`src/rtl/sw_pkg.sv`:
```
// sw_pkg: shared definitions for the Smith-Waterman array controller and the
// blocks that sit around the PE chain.
//   NUM_PE_DEF : default number of PEs in the chain (short-read length per job)
//   BASE_W     : nucleotide code width
//   SCORE_W    : V/E/F score width, compared as unsigned
//   REF_LEN_W  : width of the reference-length field and reference counter
package sw_pkg;

  localparam int NUM_PE_DEF = 8;
  localparam int BASE_W     = 2;
  localparam int SCORE_W    = 10;
  localparam int REF_LEN_W  = 16;

  typedef enum logic [BASE_W-1:0] {
    BASE_A = 2'b00,
    BASE_C = 2'b01,
    BASE_G = 2'b10,
    BASE_T = 2'b11
  } base_e;

  typedef enum logic [2:0] {
    IDLE,
    LOAD,
    STREAM,
    DRAIN,
    DONE
  } state_e;

  // States in which a job is in flight and the tail PE may report scores.
  function automatic logic is_busy_state(input state_e s);
    return s inside {LOAD, STREAM, DRAIN};
  endfunction

endpackage

```
`src/rtl/sw_array_ctrl_if.sv`:
```
// sw_array_ctrl_if: job control, read/reference streams and PE-chain taps of
// the array controller.
//   job      : start, ref_len (host -> ctrl); busy, done, err, max_score back
//   read     : rd_valid/rd_base in, rd_ready out (last base of the read first)
//   reference: ref_valid/ref_base in, ref_ready out (in order)
//   PE0 feed : pe_S, pe_store_S, pe_T, pe_init, pe_V, pe_F (ctrl -> chain)
//   tail     : tail_V, tail_init (last PE -> ctrl)
// slave is the controller's view, master the host/chain side.
interface sw_array_ctrl_if;
  import sw_pkg::*;

  logic                 start;
  logic [REF_LEN_W-1:0] ref_len;
  logic                 busy;
  logic                 done;
  logic                 err;
  logic [SCORE_W-1:0]   max_score;

  logic                 rd_valid;
  logic [BASE_W-1:0]    rd_base;
  logic                 rd_ready;

  logic                 ref_valid;
  logic [BASE_W-1:0]    ref_base;
  logic                 ref_ready;

  logic [BASE_W-1:0]    pe_S;
  logic                 pe_store_S;
  logic [BASE_W-1:0]    pe_T;
  logic                 pe_init;
  logic [SCORE_W-1:0]   pe_V;
  logic [SCORE_W-1:0]   pe_F;

  logic [SCORE_W-1:0]   tail_V;
  logic                 tail_init;

  modport slave (
    input  start, ref_len, rd_valid, rd_base, ref_valid, ref_base,
           tail_V, tail_init,
    output busy, done, err, max_score, rd_ready, ref_ready,
           pe_S, pe_store_S, pe_T, pe_init, pe_V, pe_F
  );

  modport master (
    output start, ref_len, rd_valid, rd_base, ref_valid, ref_base,
           tail_V, tail_init,
    input  busy, done, err, max_score, rd_ready, ref_ready,
           pe_S, pe_store_S, pe_T, pe_init, pe_V, pe_F
  );

endinterface

```
`src/rtl/sw_max_tracker.sv`:
```
// sw_max_tracker: registered running maximum with synchronous clear.
//   clk, rst : clock, asynchronous active-low reset
//   clr      : zero the maximum (has priority over a new value)
//   en       : tracking window open
//   valid    : value is a real score this cycle
//   value    : candidate score (unsigned)
//   max_o    : largest accepted value since the last clear; ties keep the old one
module sw_max_tracker #(
  parameter int W = 10
) (
  input  logic         clk,
  input  logic         rst,
  input  logic         clr,
  input  logic         en,
  input  logic         valid,
  input  logic [W-1:0] value,
  output logic [W-1:0] max_o
);

  logic [W-1:0] max_q, max_d;

  // NOTE: every variable assigned in an always_comb gets a default on the
  // first line so no path leaves it unassigned and a latch is never inferred.
  always_comb begin
    max_d = max_q;
    if (clr) begin
      max_d = '0;
    end else if (en && valid && (value > max_q)) begin
      max_d = value;
    end
  end

  // NOTE: state is updated with non-blocking assignments so every flop samples
  // the pre-edge values regardless of statement order.
  always_ff @(posedge clk or negedge rst) begin
    if (!rst) max_q <= '0;
    else      max_q <= max_d;
  end

  assign max_o = max_q;

endmodule

```
`src/rtl/sw_array_ctrl.sv`:
```
// sw_array_ctrl: sequencer for a linear chain of Smith-Waterman PEs, one
// alignment per job. Shifts NUM_PE read bases into the chain, streams the
// reference with a zero column boundary, tracks the best V reported by the
// last PE, drains the pipeline and reports the score.
//   clk, rst : clock, asynchronous active-low reset
//   bus      : sw_array_ctrl_if.slave (job control, read/ref streams, PE taps)
module sw_array_ctrl
  import sw_pkg::*;
#(
  parameter int NUM_PE = NUM_PE_DEF
) (
  input logic              clk,
  input logic              rst,
  sw_array_ctrl_if.slave   bus
);

  localparam int CNT_W = $clog2(NUM_PE + 1);
  localparam logic [CNT_W-1:0] LOAD_LAST  = CNT_W'(NUM_PE - 1);
  // Last tail column leaves the chain NUM_PE+1 cycles after the final pe_init.
  localparam logic [CNT_W-1:0] DRAIN_LAST = CNT_W'(NUM_PE);

  state_e               state_q, state_d;
  logic [CNT_W-1:0]     load_cnt_q, load_cnt_d;
  logic [CNT_W-1:0]     drain_cnt_q, drain_cnt_d;
  logic [REF_LEN_W-1:0] ref_len_q, ref_len_d;
  logic [REF_LEN_W-1:0] ref_cnt_q, ref_cnt_d;
  logic [REF_LEN_W-1:0] ref_cnt_inc;
  logic                 busy_q, busy_d;
  logic                 done_q, done_d;
  logic                 err_q, err_d;
  logic                 rd_ready_q, rd_ready_d;
  logic                 ref_ready_q, ref_ready_d;
  logic [BASE_W-1:0]    pe_S_q, pe_S_d;
  logic                 pe_store_S_q, pe_store_S_d;
  logic [BASE_W-1:0]    pe_T_q, pe_T_d;
  logic                 pe_init_q, pe_init_d;

  logic start_acc;
  logic rd_take;
  logic ref_take;

  assign start_acc   = (state_q == IDLE) && bus.start;
  assign rd_take     = rd_ready_q && bus.rd_valid;
  assign ref_take    = ref_ready_q && bus.ref_valid;
  assign ref_cnt_inc = ref_cnt_q + REF_LEN_W'(1);

  always_comb begin
    state_d      = state_q;
    load_cnt_d   = load_cnt_q;
    drain_cnt_d  = drain_cnt_q;
    ref_len_d    = ref_len_q;
    ref_cnt_d    = ref_cnt_q;
    busy_d       = busy_q;
    done_d       = 1'b0;
    err_d        = err_q;
    rd_ready_d   = rd_ready_q;
    ref_ready_d  = ref_ready_q;
    pe_S_d       = pe_S_q;
    pe_store_S_d = 1'b0;
    pe_T_d       = pe_T_q;
    pe_init_d    = 1'b0;

    unique case (state_q)
      IDLE: begin
        if (start_acc) begin
          ref_len_d   = bus.ref_len;
          ref_cnt_d   = '0;
          load_cnt_d  = '0;
          drain_cnt_d = '0;
          err_d       = 1'b0;
          busy_d      = 1'b1;
          if (bus.ref_len == '0) begin
            // Empty reference: one busy cycle, then DONE via a pre-expired drain.
            drain_cnt_d = DRAIN_LAST;
            state_d     = DRAIN;
          end else begin
            rd_ready_d = 1'b1;
            state_d    = LOAD;
          end
        end
      end

      LOAD: begin
        if (rd_take) begin
          pe_S_d       = bus.rd_base;
          pe_store_S_d = 1'b1;
          load_cnt_d   = load_cnt_q + CNT_W'(1);
          if (load_cnt_q == LOAD_LAST) begin
            // Drop ready with the last base so no extra base is consumed.
            rd_ready_d  = 1'b0;
            ref_ready_d = 1'b1;
            state_d     = STREAM;
          end
        end
      end

      STREAM: begin
        if (ref_take) begin
          pe_T_d    = bus.ref_base;
          pe_init_d = 1'b1;
          ref_cnt_d = ref_cnt_inc;
          if (ref_cnt_inc == ref_len_q) begin
            ref_ready_d = 1'b0;
            state_d     = DRAIN;
          end
        end else begin
          // The chain cannot hold a column half-computed: a gap aborts the job.
          err_d       = 1'b1;
          ref_ready_d = 1'b0;
          state_d     = DRAIN;
        end
      end

      DRAIN: begin
        if (drain_cnt_q == DRAIN_LAST) begin
          busy_d  = 1'b0;
          done_d  = 1'b1;
          state_d = DONE;
        end else begin
          drain_cnt_d = drain_cnt_q + CNT_W'(1);
        end
      end

      DONE: begin
        state_d = IDLE;
      end

      default: begin
        state_d = IDLE;
      end
    endcase
  end

  always_ff @(posedge clk or negedge rst) begin
    if (!rst) begin
      state_q      <= IDLE;
      load_cnt_q   <= '0;
      drain_cnt_q  <= '0;
      ref_len_q    <= '0;
      ref_cnt_q    <= '0;
      busy_q       <= 1'b0;
      done_q       <= 1'b0;
      err_q        <= 1'b0;
      rd_ready_q   <= 1'b0;
      ref_ready_q  <= 1'b0;
      pe_S_q       <= '0;
      pe_store_S_q <= 1'b0;
      pe_T_q       <= '0;
      pe_init_q    <= 1'b0;
    end else begin
      state_q      <= state_d;
      load_cnt_q   <= load_cnt_d;
      drain_cnt_q  <= drain_cnt_d;
      ref_len_q    <= ref_len_d;
      ref_cnt_q    <= ref_cnt_d;
      busy_q       <= busy_d;
      done_q       <= done_d;
      err_q        <= err_d;
      rd_ready_q   <= rd_ready_d;
      ref_ready_q  <= ref_ready_d;
      pe_S_q       <= pe_S_d;
      pe_store_S_q <= pe_store_S_d;
      pe_T_q       <= pe_T_d;
      pe_init_q    <= pe_init_d;
    end
  end

  logic [SCORE_W-1:0] max_score;

  sw_max_tracker #(.W(SCORE_W)) u_max (
    .clk   (clk),
    .rst   (rst),
    .clr   (start_acc),
    .en    (is_busy_state(state_q)),
    .valid (bus.tail_init),
    .value (bus.tail_V),
    .max_o (max_score)
  );

  assign bus.busy       = busy_q;
  assign bus.done       = done_q;
  assign bus.err        = err_q;
  assign bus.max_score  = max_score;
  assign bus.rd_ready   = rd_ready_q;
  assign bus.ref_ready  = ref_ready_q;
  assign bus.pe_S       = pe_S_q;
  assign bus.pe_store_S = pe_store_S_q;
  assign bus.pe_T       = pe_T_q;
  assign bus.pe_init    = pe_init_q;
  // Column boundary of PE0: H and F above the first row are zero.
  assign bus.pe_V       = '0;
  assign bus.pe_F       = '0;

endmodule

```
`src/flat_wrapper.sv`:
```
// flat-port wrapper written by rule: the top's interface ports become plain ports
module sw_array_ctrl_flat import sw_pkg::*;
#(
  parameter int NUM_PE = NUM_PE_DEF
)
  (clk, rst, bus_start, bus_ref_len, bus_rd_valid, bus_rd_base, bus_ref_valid, bus_ref_base, bus_tail_V, bus_tail_init, bus_busy, bus_done, bus_err, bus_max_score, bus_rd_ready, bus_ref_ready, bus_pe_S, bus_pe_store_S, bus_pe_T, bus_pe_init, bus_pe_V, bus_pe_F);
  sw_array_ctrl_if bus_i ();
  input logic clk;
  input logic rst;
  input wire logic [$bits(bus_i.start)-1:0] bus_start;
  input wire logic [$bits(bus_i.ref_len)-1:0] bus_ref_len;
  input wire logic [$bits(bus_i.rd_valid)-1:0] bus_rd_valid;
  input wire logic [$bits(bus_i.rd_base)-1:0] bus_rd_base;
  input wire logic [$bits(bus_i.ref_valid)-1:0] bus_ref_valid;
  input wire logic [$bits(bus_i.ref_base)-1:0] bus_ref_base;
  input wire logic [$bits(bus_i.tail_V)-1:0] bus_tail_V;
  input wire logic [$bits(bus_i.tail_init)-1:0] bus_tail_init;
  output wire logic [$bits(bus_i.busy)-1:0] bus_busy;
  output wire logic [$bits(bus_i.done)-1:0] bus_done;
  output wire logic [$bits(bus_i.err)-1:0] bus_err;
  output wire logic [$bits(bus_i.max_score)-1:0] bus_max_score;
  output wire logic [$bits(bus_i.rd_ready)-1:0] bus_rd_ready;
  output wire logic [$bits(bus_i.ref_ready)-1:0] bus_ref_ready;
  output wire logic [$bits(bus_i.pe_S)-1:0] bus_pe_S;
  output wire logic [$bits(bus_i.pe_store_S)-1:0] bus_pe_store_S;
  output wire logic [$bits(bus_i.pe_T)-1:0] bus_pe_T;
  output wire logic [$bits(bus_i.pe_init)-1:0] bus_pe_init;
  output wire logic [$bits(bus_i.pe_V)-1:0] bus_pe_V;
  output wire logic [$bits(bus_i.pe_F)-1:0] bus_pe_F;
  assign bus_i.start = bus_start;
  assign bus_i.ref_len = bus_ref_len;
  assign bus_i.rd_valid = bus_rd_valid;
  assign bus_i.rd_base = bus_rd_base;
  assign bus_i.ref_valid = bus_ref_valid;
  assign bus_i.ref_base = bus_ref_base;
  assign bus_i.tail_V = bus_tail_V;
  assign bus_i.tail_init = bus_tail_init;
  assign bus_busy = bus_i.busy;
  assign bus_done = bus_i.done;
  assign bus_err = bus_i.err;
  assign bus_max_score = bus_i.max_score;
  assign bus_rd_ready = bus_i.rd_ready;
  assign bus_ref_ready = bus_i.ref_ready;
  assign bus_pe_S = bus_i.pe_S;
  assign bus_pe_store_S = bus_i.pe_store_S;
  assign bus_pe_T = bus_i.pe_T;
  assign bus_pe_init = bus_i.pe_init;
  assign bus_pe_V = bus_i.pe_V;
  assign bus_pe_F = bus_i.pe_F;
  sw_array_ctrl #(.NUM_PE(NUM_PE)) u_core (.clk(clk), .rst(rst), .bus(bus_i));
endmodule
```
`config.mk`:
```
export PLATFORM = asap7
export DESIGN_NAME = sw_array_ctrl_flat
export DESIGN_NICKNAME = d
export VERILOG_FILES = /design/src/rtl/sw_pkg.sv /design/src/rtl/sw_array_ctrl_if.sv /design/src/rtl/sw_max_tracker.sv /design/src/rtl/sw_array_ctrl.sv /design/src/flat_wrapper.sv
export SDC_FILE = /design/constraint.sdc
export NUM_CORES = 1
export LEC_CHECK = 0
export BUFFER_PORTS_ARGS = -buffer_cell BUFx3_ASAP7_75t_R
export CORE_ASPECT_RATIO = 1.1
export CORE_UTILIZATION = 50
export CORNER = BC
export DETAILED_ROUTE_END_ITERATION = 6
export PLACE_DENSITY = 0.78
export SLEW_MARGIN = 20
export SYNTH_ARGS = -nofsm -noshare
export SYNTH_HDL_FRONTEND = slang
export SYNTH_SLANG_ARGS = --single-unit
```
`constraint.sdc`:
```
# times in ps, capacitances in fF
create_clock -name clk -period 344 [get_ports clk]
set_clock_uncertainty 10 [all_clocks]
set_input_delay 34.4 -clock clk [delete_from_list [all_inputs] [get_ports clk]]
set_output_delay 34.4 -clock clk [all_outputs]
set_load 2 [all_outputs]
```
* After elaboration in Yosys (flattened, before gate mapping) *
Cells that the tools add are included.

cells by class
  add/subtract/negate cells = 3
  order comparisons = 1
  equality and inequality tests = 15
  multiplexer cells = 42
  reductions and logical operators = 24

operator list
  operator               count
  $mux 16                2
  $pmux 16 s2            1
  $mux 10                2
  $mux 4                 5
  $mux 1                 18
  $mux 3                 6
  $add 16x1->16 const B  1
  $eq 16x16->1           1
  $logic_not 16->1       1
  $pmux 4 s2             2
  $reduce_and 3->1       5
  $pmux 3 s4             1
  $gt 10x10->1           1
  $ne 2x1->1 const B     5
  $reduce_and 5->1       2
  $reduce_bool 2->1      5
  $add 4x1->4 const B    2
  $pmux 1 s2             4
  $eq 3x2->1 const B     2
  $ne 2x2->1 const B     3
  $reduce_and 2->1       3
  $logic_and 1x1->1      5
  $eq 4x3->1 const B     1
  $eq 4x4->1 const B     1
  other kinds (6)        6

word-level totals
  flip-flop bits (word level) = 64
  logic and storage cells = 100

* Depth between registers and ports, before layout *
Gate-level depths: netlist of the first run.

  depth in word-level cells = 6
  mapped depth = 11

* Hierarchy *
A second synthesis of the first run with hierarchy kept.

second synthesis, totals
  cells, all modules = 424
  area, all modules = 59.078 µm²

by module, submodules not included
  module          instances  cells an instance  area an instance (µm²)  seq. area each (µm²)
  sw_array_ctrl   1          347                47.502                  20.470
  sw_max_tracker  1          77                 11.577                  3.791

* Least setup slack after synthesis of the first run *
OpenSTA, ideal clock, no wires.

  path kind = register to register
  start point = reg u_core.ref_cnt_q[1]
  end point = reg u_core.state_q[0]
  library setup time = 14.6 ps
  data arrival time = 286.8 ps
  data required time = 319.4 ps
  setup slack = 32.6 ps
  stages on the path, launching flop included = 12
  cells stage by stage = DFFASRHQNx1 -> BUFx6f -> OR5x1 -> BUFx6f -> OR4x1 -> BUFx6f -> OR3x2 -> XNOR2x2 -> AND5x1 -> AND4x2 -> OA211x2 -> AO21x2

between the ends
  word-level cells in the longest chain between the ends = 4

RTL lines
  what                               line                  text
  start: declaration                 sw_array_ctrl.sv:26   logic [REF_LEN_W-1:0] ref_cnt_q, ref_cnt_d;
  start signal: assignment           sw_array_ctrl.sv:155  ref_cnt_q <= ref_cnt_d;
  $add 16x1->16                      sw_array_ctrl.sv:45   assign ref_cnt_inc = ref_cnt_q + REF_LEN_W'(1);
  $eq 16x16->1                       sw_array_ctrl.sv:102  if (ref_cnt_inc == ref_len_q) begin
  $ne 3x3->1 (no source line)        --
  $reduce_and 5->1 (no source line)  --
  end signal: assignment             sw_array_ctrl.sv:151  state_q <= state_d;
  end: declaration                   sw_array_ctrl.sv:22   state_e state_q, state_d;

Every way passes these cells.
A chain may end at the register's enable or synchronous reset.

* Worst setup path in the final report of the first run *
  start point = reg u_core.ref_cnt_q[3]
  end point = reg u_core.state_q[0]

Same word-level chain as after synthesis.

==> run summary, run 1 <==
The final route contains 4162 vias. Root buffer selected by CTS: BUFx4_ASAP7_75t_R. The clock passes through at most 2 buffers. The tools report the final cell count without fillers as 646. The number of sinks handled by clock tree synthesis is 64, and the final layout net count is 595. The average instance in the mapped netlist occupies 0.1403 um2. TritonCTS built the clock tree. Clock latency on the worst-skew pair, taken at its later pin, is 46 ps. For the worst flop-to-flop path, the logic depth is 8. The type of destination of the critical path was a register. The floorplan step defined a die boundary enclosing 161.3 um2. The fmax is 3136 MHz, and the total length of routed M4 wires is 115 um.

The run gives 387 um as the sum of routed wire segments on M2. The minimum clock period after layout was 318.9 ps; the portion of total power attributed to sequential cells was 0.343. Including well taps, the total number of placed cells is 593.

VDD sags by at most 6283 uV. The floorplan step set the die height to 13.22 um. Pin placement for this block handled 77 I/O pins.

The total of buffers placed on input and output ports was 56. The library cells used most frequently in the layout, excluding fill and tap cells, are DFFASRHQNx1_ASAP7_75t_R, TIEHIx1_ASAP7_75t_R, BUFx3_ASAP7_75t_R. The max-slew violation count is 0, and the critical path data required time is 367 ps. The internal power of the cells totals 0.9514 mW. In this run the horizontal extent of the chip is 12.20 um. For this design the static power due to leakage is 34.82 nW. For this run, design rule violations remaining after detail routing come to 0. The logs give 1854 um for the first-pass GRT wire length and 408 for the post-synthesis cell count. The effective utilization at floorplan was 0.5093; the area growth from synthesis to layout was 22.31%. The net switching component of the power was 0.5692 mW; the overall track demand over capacity in global routing was 0.08797.

The largest net degree at the start of global routing is 65. The combinational cell fraction of total power is 0.502, and the share of layout cells above drive strength 1 is 0.3599. In the final layout, the multi-input gates occupy 27.66 um2.

The worst max-slew margin expressed relative to the limit was 0.4900. The sequential fraction of the synthesis area was 0.4238. The final-layout fill cell count was 562; the sequential cell area in the final layout was 24.26 um2. The min-delay analysis places its worst path in the category in -> async.

After layout, the design draws a total of 1.521 mW. The async set or reset register ratio after synthesis was 1.000; the last weighted congestion value of the routability-driven placer was 0.5403. The number of different library cells in the post-synthesis netlist is 35. Among all flip-flop cells after synthesis, the most frequent one is DFFASRHQNx1_ASAP7_75t_R.

The number of gates resized after CTS was 0. The portion of the clock cycle consumed by the worst path in the final layout came out at 0.9271. Setup repair after global routing left no endpoint under its margin. The total global routing overflow is 0, and the placed standard-cell area is 65.38 um2.

The final count of hold timing violations is 1. The worst setup path is launched from a register. The total CTS buffers came out at 9.

Dividing the detail-routed via count by the number of cells gives 6.443. Total negative setup slack: 0 ps. The tools report the count of TritonRoute iterations in the first routing pass as 4.

Slew of the pin with the lowest slew margin: 163.2 ps. Hold repair after CTS inserted 29 buffers. The critical path is of the reg -> reg type. The power per cell area works out to 21720 mW/mm2. Worst slack on hold paths: -0.6578 ps. The core area was 112.4 um2. For the share of power burned in the clock network, the log shows 0.155. The register bit total from synthesis is 64.

The floorplan has 41 rows. The count of nets left with antenna violations once routing finished came out at 0. The number of warnings issued by yosys was 1; the setup-violating endpoint count in the final report was 0. The number of global-route vias before repair was 3935; the largest fanout of any net on the critical path was 9. Wires add up to 1143 um. The first routing iteration left 133 violations. The tools report the CTS H-tree depth as 3.

The final standard cell area without fillers was 70.01 um2; the CTS clock-pin slew for the worst setup and hold paths was 17 ps. The tool flagged a number of max-cap violations equal to 0. The switching power share of the total works out to 0.3743. In the detailed route, the total length drawn on M3 is 586 um.

Summed over all nets, the half-perimeter wirelength after detailed placement is 822.9 um. The logs give 0 for the post-CTS setup repair buffer count and 341 ps for the arrival time of data at the critical path endpoint. The run finished, with violations left.

The final reports fail on negative hold slack. Dividing the detail-routed wire length by the instance count gives 1.769 um. Summing every instance area after synthesis gives 57.24 um2.

Diode insertion count for antenna repair: 0.
worst max-delay path: stages (launching register included):
cell                     delay [ps]
DFFASRHQNx1_ASAP7_75t_R          56
OR5x1_ASAP7_75t_R                40
OR4x1_ASAP7_75t_R                48
OR3x2_ASAP7_75t_R                39
XNOR2x2_ASAP7_75t_R              23
AND5x1_ASAP7_75t_R               25
AND4x2_ASAP7_75t_R               30
OA211x2_ASAP7_75t_R              21
AO21x2_ASAP7_75t_R               12
power by group through the flow:
| stage | Combinational (mW) | Clock (mW) | Sequential, mW |
|---|---|---|---|
| 2_1_floorplan | 0.664 | 0 | 0.497 |
| 3_3_place_gp | 0.738 | 0 | 0.525 |
| 3_5_place_dp | 0.748 | 0 | 0.527 |
| 4_1_cts | 0.759 | 0.237 | 0.521 |
| 5_1_grt | 0.796 | 0.246 | 0.530 |
| 6_report | 0.763 | 0.236 | 0.522 |
logic make-up after synthesis:
logic type,synth area share
AND/OR/NAND/NOR,0.1969
AO/OA/AOI/OAI,0.2010
other,0.001528
adder cells (fa/ha/maj),0.006877
XOR/XNOR,0.07845
flip-flops,0.4238
buffers and inverters,0.09144
cell usage after synthesis (all sizes together), types with 11 or more instances:
cell type / instances / area (um2)
DFFASRHQN: 64 / 24.26
AND3: 12 / 1.050
NOR2: 22 / 1.925
AND2: 11 / 0.9623
INV: 43 / 1.881
XOR2: 11 / 1.764
BUF: 42 / 3.353
XNOR2: 17 / 2.726
AO21: 50 / 4.389
OAI21: 17 / 1.983
OR3: 15 / 1.385
OA21: 24 / 2.449
NAND2: 14 / 1.225
through the flow:
step                      setup slack (ps)    util
after floorplan                      32.60       -
after global placement               32.71  0.5817
after detailed placement             30.94  0.5817
after CTS                            27.62  0.6178
after global routing                 20.06  0.6230
final                                25.09  0.6230
registers in the layout (all words and copies together) (netlist names), 2 cells and up:
signal,flops
u_core.bus.pe_S,2
u_core.ref_cnt_q,16
u_core.drain_cnt_q,4
u_core.bus.pe_T,2
u_core.ref_len_q,16
u_core.u_max.max_o,10
u_core.load_cnt_q,4
u_core.state_q,3
worst paths after layout:
| path | start | endpoint | slack, ps |
|---|---|---|---|
| hold reg to reg | u_core.bus.busy | u_core.bus.busy | 29 |
| setup reg to reg | u_core.ref_cnt_q[3] | u_core.state_q[0] | 25 |
| hold / removal | rst | u_core.bus.busy | -0.7 |
| max in group asynchronous | rst | u_core.ref_cnt_q[6] | 287 |
| min in group clk | bus_ref_len[3] | u_core.ref_len_q[3] | 3 |
| setup / recovery | u_core.ref_cnt_q[3] | u_core.state_q[0] | 25 |
metal layers:
| layer | global-route usage | share of wire |
|---|---|---|
| M7 | 0 | 0 |
| M6 | 0 | 0 |
| M5 | 0.03620 | 0.046 |
| M4 | 0.03222 | 0.10 |
| M3 | 0.1752 | 0.51 |
| M2 | 0.1900 | 0.34 |
layout make-up:
cell class                      count  share of cell area
Clock inverter                      3            0.003540
Inverter                           43             0.02686
Tie cell                           84             0.05248
Timing Repair Buffer              100              0.1172
Tap cell                           82             0.03415
Sequential cell                    64              0.3465
Clock buffer                       13             0.02416
Multi-Input combinational cell    257              0.3950
Note: power is estimated with default switching activity, not from simulation.
==> run 2, diff against run 1 <==
Settings changed: PLACE_DENSITY 0.78 to not set, PLACE_DENSITY_LB_ADDON set to 0.3.
==> run 2 against run 1 <==
The flow still finishes with violations (negative hold slack). Critical endpoint unchanged. Non-clock buffer count decreased by 5. Count of clock-buffer cells in the layout unchanged. Largest cell class unchanged. Via count decreased by 1.6%. Worst setup slack got worse by 0.22 ps.
==> run summary, run 2 (synthesis gave the netlist of run 1 again) <==
The slowest stage cell on the critical path was DFFASRHQNx1_ASAP7_75t_R (unchanged). The minimum clock period after layout came out at 319.1 ps (was 318.9 ps). TritonCTS built the clock tree.

The count of antenna-violating nets left after detailed routing is 0 (unchanged). The diode insertion count for antenna repair is 0 (unchanged), and the number of sinks handled by clock tree synthesis is 64 (unchanged). For the sum of routed wire segments on M2, the log shows 383 um (was 387 um).

The flow ran to the end, but the final reports show violations. The run gives 0 (unchanged) as the final routed DRC violation total. The type of the setup path with the least slack was reg -> reg (unchanged).

The portion of the clock cycle consumed by the worst path in the final layout is 0.9277 (was 0.9271), and the total power is 1.490 mW (was 1.521 mW). Highest-count cells in the layout ignoring fill and taps: DFFASRHQNx1_ASAP7_75t_R, TIEHIx1_ASAP7_75t_R, BUFx3_ASAP7_75t_R (unchanged). The tools report the kind of launch point of the worst setup path as a register (unchanged).

The logs give 1771 um (was 1854 um) for the first-pass GRT wire length and 112.4 um2 (unchanged) for the core area. Classification of the worst-slack hold path: in -> async (unchanged). The total global routing overflow was 0 (unchanged); the number of vias per cell after detailed routing was 6.398 (was 6.443).

The number of global-route vias before repair came out at 3783 (was 3935). The share of layout cells above drive strength 1 works out to 0.3530 (was 0.3599). The tools report the effective utilization at floorplan as 0.5093 (unchanged). The run gives -1.226 ps (was -0.6578 ps) as the worst slack on hold paths.

For the total length of routed M4 wires, the log shows 115 um (unchanged). The utilization of the core after routing was 0.6174 (was 0.6230); the largest incremental delay on the critical path was 56 ps (about the same). The tools report the CTS H-tree depth as 3 (unchanged). The total negative setup slack was 0 ps (unchanged); the maximum buffer depth of the clock tree was 2 (unchanged).

The power per cell area is 21470 mW/mm2 (was 21720 mW/mm2), and the CTS clock-pin slew for the worst setup and hold paths is 16 ps (was 17 ps). The arrival time of data at the critical path endpoint came out at 341 ps (about the same). Type of destination of the critical path: a register (unchanged). The run gives 572 um (was 586 um) as the wire length on M3. The total die area was 161.3 um2 (unchanged). The last weighted congestion value of the routability-driven placer was 0.5542 (was 0.5403); the fmax was 3134 MHz (was 3136 MHz). The routed length per placed instance is 1.734 um (was 1.769 um), and the leakage power total is 34.33 nW (was 34.82 nW). The run gives 0 (unchanged) as the post-CTS setup repair buffer count. For the number of gates resized after CTS, the log shows 0 (unchanged).

Series of cell instances along the critical path: OR5x1, OR4x1, OR3x2, XNOR2x2, AND5x1, AND4x2, OA211x2, AO21x2 (unchanged). Failing checks: negative hold slack (unchanged). Root buffer selected by CTS: BUFx4_ASAP7_75t_R (unchanged). The overall track demand over capacity in global routing came out at 0.08434 (was 0.08797). For the max-slew violation count, the log shows 0 (unchanged). The logs give 0 (unchanged) for the setup-violating endpoint count in the final report and 41 (unchanged) for the number of placement rows. For the number of top-level pins, the log shows 77 (unchanged). The total of buffers placed on input and output ports was 56 (unchanged); the peak supply drop was 6476 uV (was 6283 uV).

The total CTS buffers was 9 (unchanged); the count of buffer and inverter cells on the critical path was 0 (unchanged). The run gives 1110 um (was 1143 um) as the detailed-route wire length. The worst max-slew margin expressed relative to the limit is 0.4907 (was 0.4900). The run gives 4095 (was 4162) as the number of vias after detailed routing. Setup repair after global routing left no endpoint under its margin. The clock insertion delay at the later pin of the skew report was 46 ps (about the same). The area growth from synthesis to layout was 21.22% (was 22.31%). The count of hold-fix buffers inserted at cts came out at 29 (unchanged). The vertical extent of the die works out to 13.22 um (unchanged).

The final count of hold timing violations came out at 3 (was 1). The largest net degree at the start of global routing is 65 (unchanged), and the largest fanout of any net on the critical path is 9 (unchanged). Detailed-placement wirelength estimate: 814.7 um (was 822.9 um). The max-cap violation count was 0 (unchanged); the critical path data required time was 366 ps (was 367 ps). Cell type group with the largest total delay on the critical path: simple AND/OR/NAND/NOR gates (unchanged). The tools report the DRC violation total after the first TritonRoute iteration as 56 (was 133). The final layout net count is 590 (was 595), and the slew of the pin with the lowest slew margin is 163.0 ps (was 163.2 ps). The count of TritonRoute iterations in the first routing pass is 4 (unchanged), and the width of the chip is 12.20 um (unchanged).
## run 2: changes by cell type in the layout (fill, tap and decap cells not counted)
cell / change
INVx3_ASAP7_75t_R: +1
INVx4_ASAP7_75t_R: -2
BUFx12_ASAP7_75t_R: -1
BUFx2_ASAP7_75t_R: -4
## run 2: path summary, 6_finish.rpt
kind                                     startpoint  depth (start not counted)                    to  slack (ps)
worst max-delay path            u_core.ref_cnt_q[3]                          8     u_core.state_q[0]          25
worst min-delay path                            rst                          1    u_core.bus.pe_T[0]          -1
worst max register to register  u_core.ref_cnt_q[3]                          8     u_core.state_q[0]          25
worst min register to register      u_core.bus.busy                          1       u_core.bus.busy          29
max in group asynchronous                       rst                          1  u_core.ref_len_q[15]         284
min in group clk                     bus_ref_len[8]                          3   u_core.ref_len_q[8]           2
## run 2: worst reg2reg max path, delay by kind of cell (launching register included)
family / cells / stage delay, ps
flops: 1 / 56
xor+xnor: 1 / 23
compound gates: 2 / 33
simple gates: 5 / 183
## run 2: area by class of cell
cell class / instances / area [um2]
clock buffer: 13 / 1.531
clock inverter: 2 / 0.1458
fill: 605 / 43.00
inverter: 43 / 1.881
multi-input combinational: 257 / 27.66
sequential: 64 / 24.26
tap: 82 / 2.391
tie: 84 / 3.674
timing repair buffer: 95 / 7.844
## run 2: routing by layer
metal  share of wire  track usage
M2              0.35       0.1775
M3              0.52       0.1745
M4              0.10      0.03222
M5             0.035      0.02941
M6                 0            0
M7                 0            0
## run 2: stage by stage
stage	cells	instance area [um2]	setup slack (ps)	hold WS [ps]
6_report	640	69.39	24.88	-1.226
3_3_place_gp	593	65.38	32.71	28.03
5_1_grt	640	69.39	18.14	0.06598
2_1_floorplan	490	60.83	32.60	7.497
3_5_place_dp	593	65.38	31.03	28.37
4_1_cts	637	69.17	26.86	0.7749
## run 2: report_power, final
group	switching, mW	internal, mW
sequential	0.123	0.398
combinational	0.333	0.424
clock	0.100	0.112
==> run 3, diff against run 2 <==
Settings changed: PLACE_DENSITY set to 0.8, PLACE_DENSITY_LB_ADDON 0.3 to not set.
==> run 3 against run 2 <==
The flow now finishes without violations. First-iteration DRC count increased by 32%. Utilization increased by 0.065 points. Die area is the same. Worst setup slack improved by 0.48 ps. Largest cell class unchanged. Highest routed layer unchanged.
==> run summary, run 3 (synthesis gave the netlist of run 1 again) <==
TritonCTS built the clock tree. The tools report the number of vias after detailed routing as 4216 (was 4095). The peak supply drop is 6048 uV (was 6476 uV), and the portion of the clock cycle consumed by the worst path in the final layout is 0.9263 (was 0.9277). Classification of the worst-slack hold path: in -> reg (was in -> async).

The run gives 1.490 mW (about the same) as the total power. Final layout net count: 591 (was 590). Setup repair after global routing left no endpoint under its margin. The tools report the share of power burned in the clock network as 0.140 (was 0.142). Final cell count without fillers: 642 (was 640).

Highest-count cells in the layout ignoring fill and taps: DFFASRHQNx1_ASAP7_75t_R, TIEHIx1_ASAP7_75t_R, BUFx3_ASAP7_75t_R (unchanged). The logs give 29.24 ps (was 31.03 ps) for the setup slack at placement and 0 (unchanged) for the setup-violating endpoint count in the final report. The first-pass GRT wire length is 1871 um (was 1771 um). The switching power share of the total is 0.3763 (was 0.3738), and the final count of hold timing violations is 0 (was 3). For the CTS H-tree depth, the log shows 3 (unchanged). The largest fanout of any net on the critical path is 9 (unchanged), and the vertical extent of the die is 13.22 um (unchanged). The combinational cell fraction of total power is 0.510 (was 0.508). The detailed-route wire length was 1147 um (was 1110 um).

The internal power of the cells is 0.9294 mW (was 0.9329 mW), and the worst max-slew margin expressed relative to the limit is 0.3862 (was 0.4907). The cell type group with the largest total delay on the critical path is simple AND/OR/NAND/NOR gates (unchanged). The logs give 65 (unchanged) for the largest net degree at the start of global routing and 46 ps (about the same) for the clock insertion delay at the later pin of the skew report. The type of the setup path with the least slack was reg -> reg (unchanged). The run gives 2.378 ps (was -1.226 ps) as the worst slack on hold paths. The run gives 161.3 um2 (unchanged) as the total die area. The minimum clock period after layout was 318.6 ps (was 319.1 ps). For the placed standard-cell area, the log shows 65.29 um2 (was 65.38 um2). The slew of the pin with the lowest slew margin works out to 196.4 ps (was 163.0 ps).

Number of placement rows: 41 (unchanged). For the number of global-route vias before repair, the log shows 3919 (was 3783). The width of the chip was 12.20 um (unchanged).

The number of vias per cell after detailed routing works out to 6.567 (was 6.398). The logs give 0.5607 mW (was 0.5568 mW) for the net switching component of the power and 0 ps (unchanged) for the total negative setup slack. The effective utilization at floorplan was 0.5093 (unchanged); the detailed-placement wirelength estimate was 809.4 um (was 814.7 um). The run gives 366 ps (about the same) as the critical path data required time. The area growth from synthesis to layout was 21.35% (was 21.22%).

The count of hold-fix buffers inserted at cts is 28 (was 29), and the max-cap violation count is 0 (unchanged). For the count of TritonRoute iterations in the first routing pass, the log shows 4 (unchanged). For the fmax, the log shows 3138 MHz (was 3134 MHz). The diode insertion count for antenna repair was 0 (unchanged).

The share of layout cells above drive strength 1 came out at 0.3554 (was 0.3530). For the cell total after placement, the log shows 592 (was 593). The run finished with clean final reports. The kind of launch point of the worst setup path was a register (unchanged). For the total global routing overflow, the log shows 0 (unchanged). The tools report the final routed DRC violation total as 0 (unchanged). The total of buffers placed on input and output ports works out to 56 (unchanged). The CTS clock-pin slew for the worst setup and hold paths came out at 16 ps (about the same). The run gives 0 (unchanged) as the number of gates resized after CTS. Final standard cell area without fillers: 69.46 um2 (was 69.39 um2). The power per cell area is 21450 mW/mm2 (was 21470 mW/mm2), and the routed length per placed instance is 1.787 um (was 1.734 um).

The count of antenna-violating nets left after detailed routing came out at 0 (unchanged). For the overall track demand over capacity in global routing, the log shows 0.08868 (was 0.08434). For the core area, the log shows 112.4 um2 (unchanged). The logs give 0.6181 (was 0.6174) for the utilization of the core after routing and 34.26 nW (was 34.33 nW) for the leakage power total.

The max-slew violation count came out at 0 (unchanged). The last weighted congestion value of the routability-driven placer came out at 0.5395 (was 0.5542). The maximum buffer depth of the clock tree was 2 (unchanged); the portion of total power attributed to sequential cells was 0.350 (was 0.349). The tools report the smallest setup slack after layout as 25.36 ps (was 24.88 ps).

Series of cell instances along the critical path: OR5x1, OR4x1, OR3x2, XNOR2x2, AND5x1, AND4x2, OA211x2, AO21x2 (unchanged). The DRC violation total after the first TritonRoute iteration came out at 74 (was 56). The type of destination of the critical path is a register (unchanged).

The number of sinks handled by clock tree synthesis came out at 64 (unchanged). The root buffer selected by CTS was BUFx4_ASAP7_75t_R (unchanged). The tools report the post-CTS setup repair buffer count as 0 (unchanged). The slowest stage cell on the critical path is DFFASRHQNx1_ASAP7_75t_R (unchanged). Arrival time of data at the critical path endpoint: 341 ps (about the same). For the number of top-level pins, the log shows 77 (unchanged). The total CTS buffers is 9 (unchanged), and the largest incremental delay on the critical path is 55 ps (was 56 ps).

The final-layout fill cell count is 555 (was 605), and the count of buffer and inverter cells on the critical path is 0 (unchanged).
run 3: cell types whose count changed in the layout (fill, tap and decap cells not counted):
cell and change:
BUFx2_ASAP7_75t_R +3, BUFx12_ASAP7_75t_R -1, BUFx3_ASAP7_75t_R -1, BUFx8_ASAP7_75t_R +1
run 3: worst paths after layout:
| check | cells past startpoint | startpoint | slack (ps) | to |
|---|---|---|---|---|
| max | 8 | u_core.ref_cnt_q[3] | 25 | u_core.state_q[0] |
| max reg2reg | 8 | u_core.ref_cnt_q[3] | 25 | u_core.state_q[0] |
| max in group asynchronous | 2 | rst | 268 | u_core.ref_len_q[14] |
| min | 3 | bus_ref_len[12] | 2 | u_core.ref_len_q[12] |
| min in group asynchronous | 2 | rst | 3 | u_core.bus.busy |
| min reg2reg | 1 | u_core.bus.busy | 29 | u_core.bus.busy |
run 3: area by class of cell:
cell class / instances / area (um2) / area share
well taps: 82 / 2.391 / 0.03442
tie cells: 84 / 3.674 / 0.05290
repair buffers: 96 / 7.902 / 0.1138
clock buffers: 14 / 1.545 / 0.02225
multi-input cells: 257 / 27.66 / 0.3982
flip-flops and latches: 64 / 24.26 / 0.3493
clock inverters: 2 / 0.1458 / 0.002099
inverters: 43 / 1.881 / 0.02708
run 3: power by group through the flow:
stage	logic, mW	clock network [mW]	registers [mW]
2_1_floorplan	0.664	0	0.497
3_3_place_gp	0.735	0	0.525
3_5_place_dp	0.745	0	0.527
4_1_cts	0.754	0.210	0.521
5_1_grt	0.791	0.218	0.531
6_report	0.760	0.209	0.522
run 3: worst min-delay path: stages:
cell and delay (ps):
BUFx2_ASAP7_75t_R 11, BUFx3_ASAP7_75t_R 12, AO21x1_ASAP7_75t_R 14
run 3: layer usage:
| metal | part of all wire | wire, um | vias up | track usage |
|---|---|---|---|---|
| M1 | - | - | 1571 | - |
| M2 | 0.34 | 386 | 2332 | 0.1911 |
| M3 | 0.53 | 610 | 266 | 0.1844 |
| M4 | 0.099 | 114 | 47 | 0.02949 |
| M5 | 0.031 | 35 | 0 | 0.02966 |
| M6 | 0 | 0 | 0 | 0 |
| M7 | 0 | 0 | - | 0 |
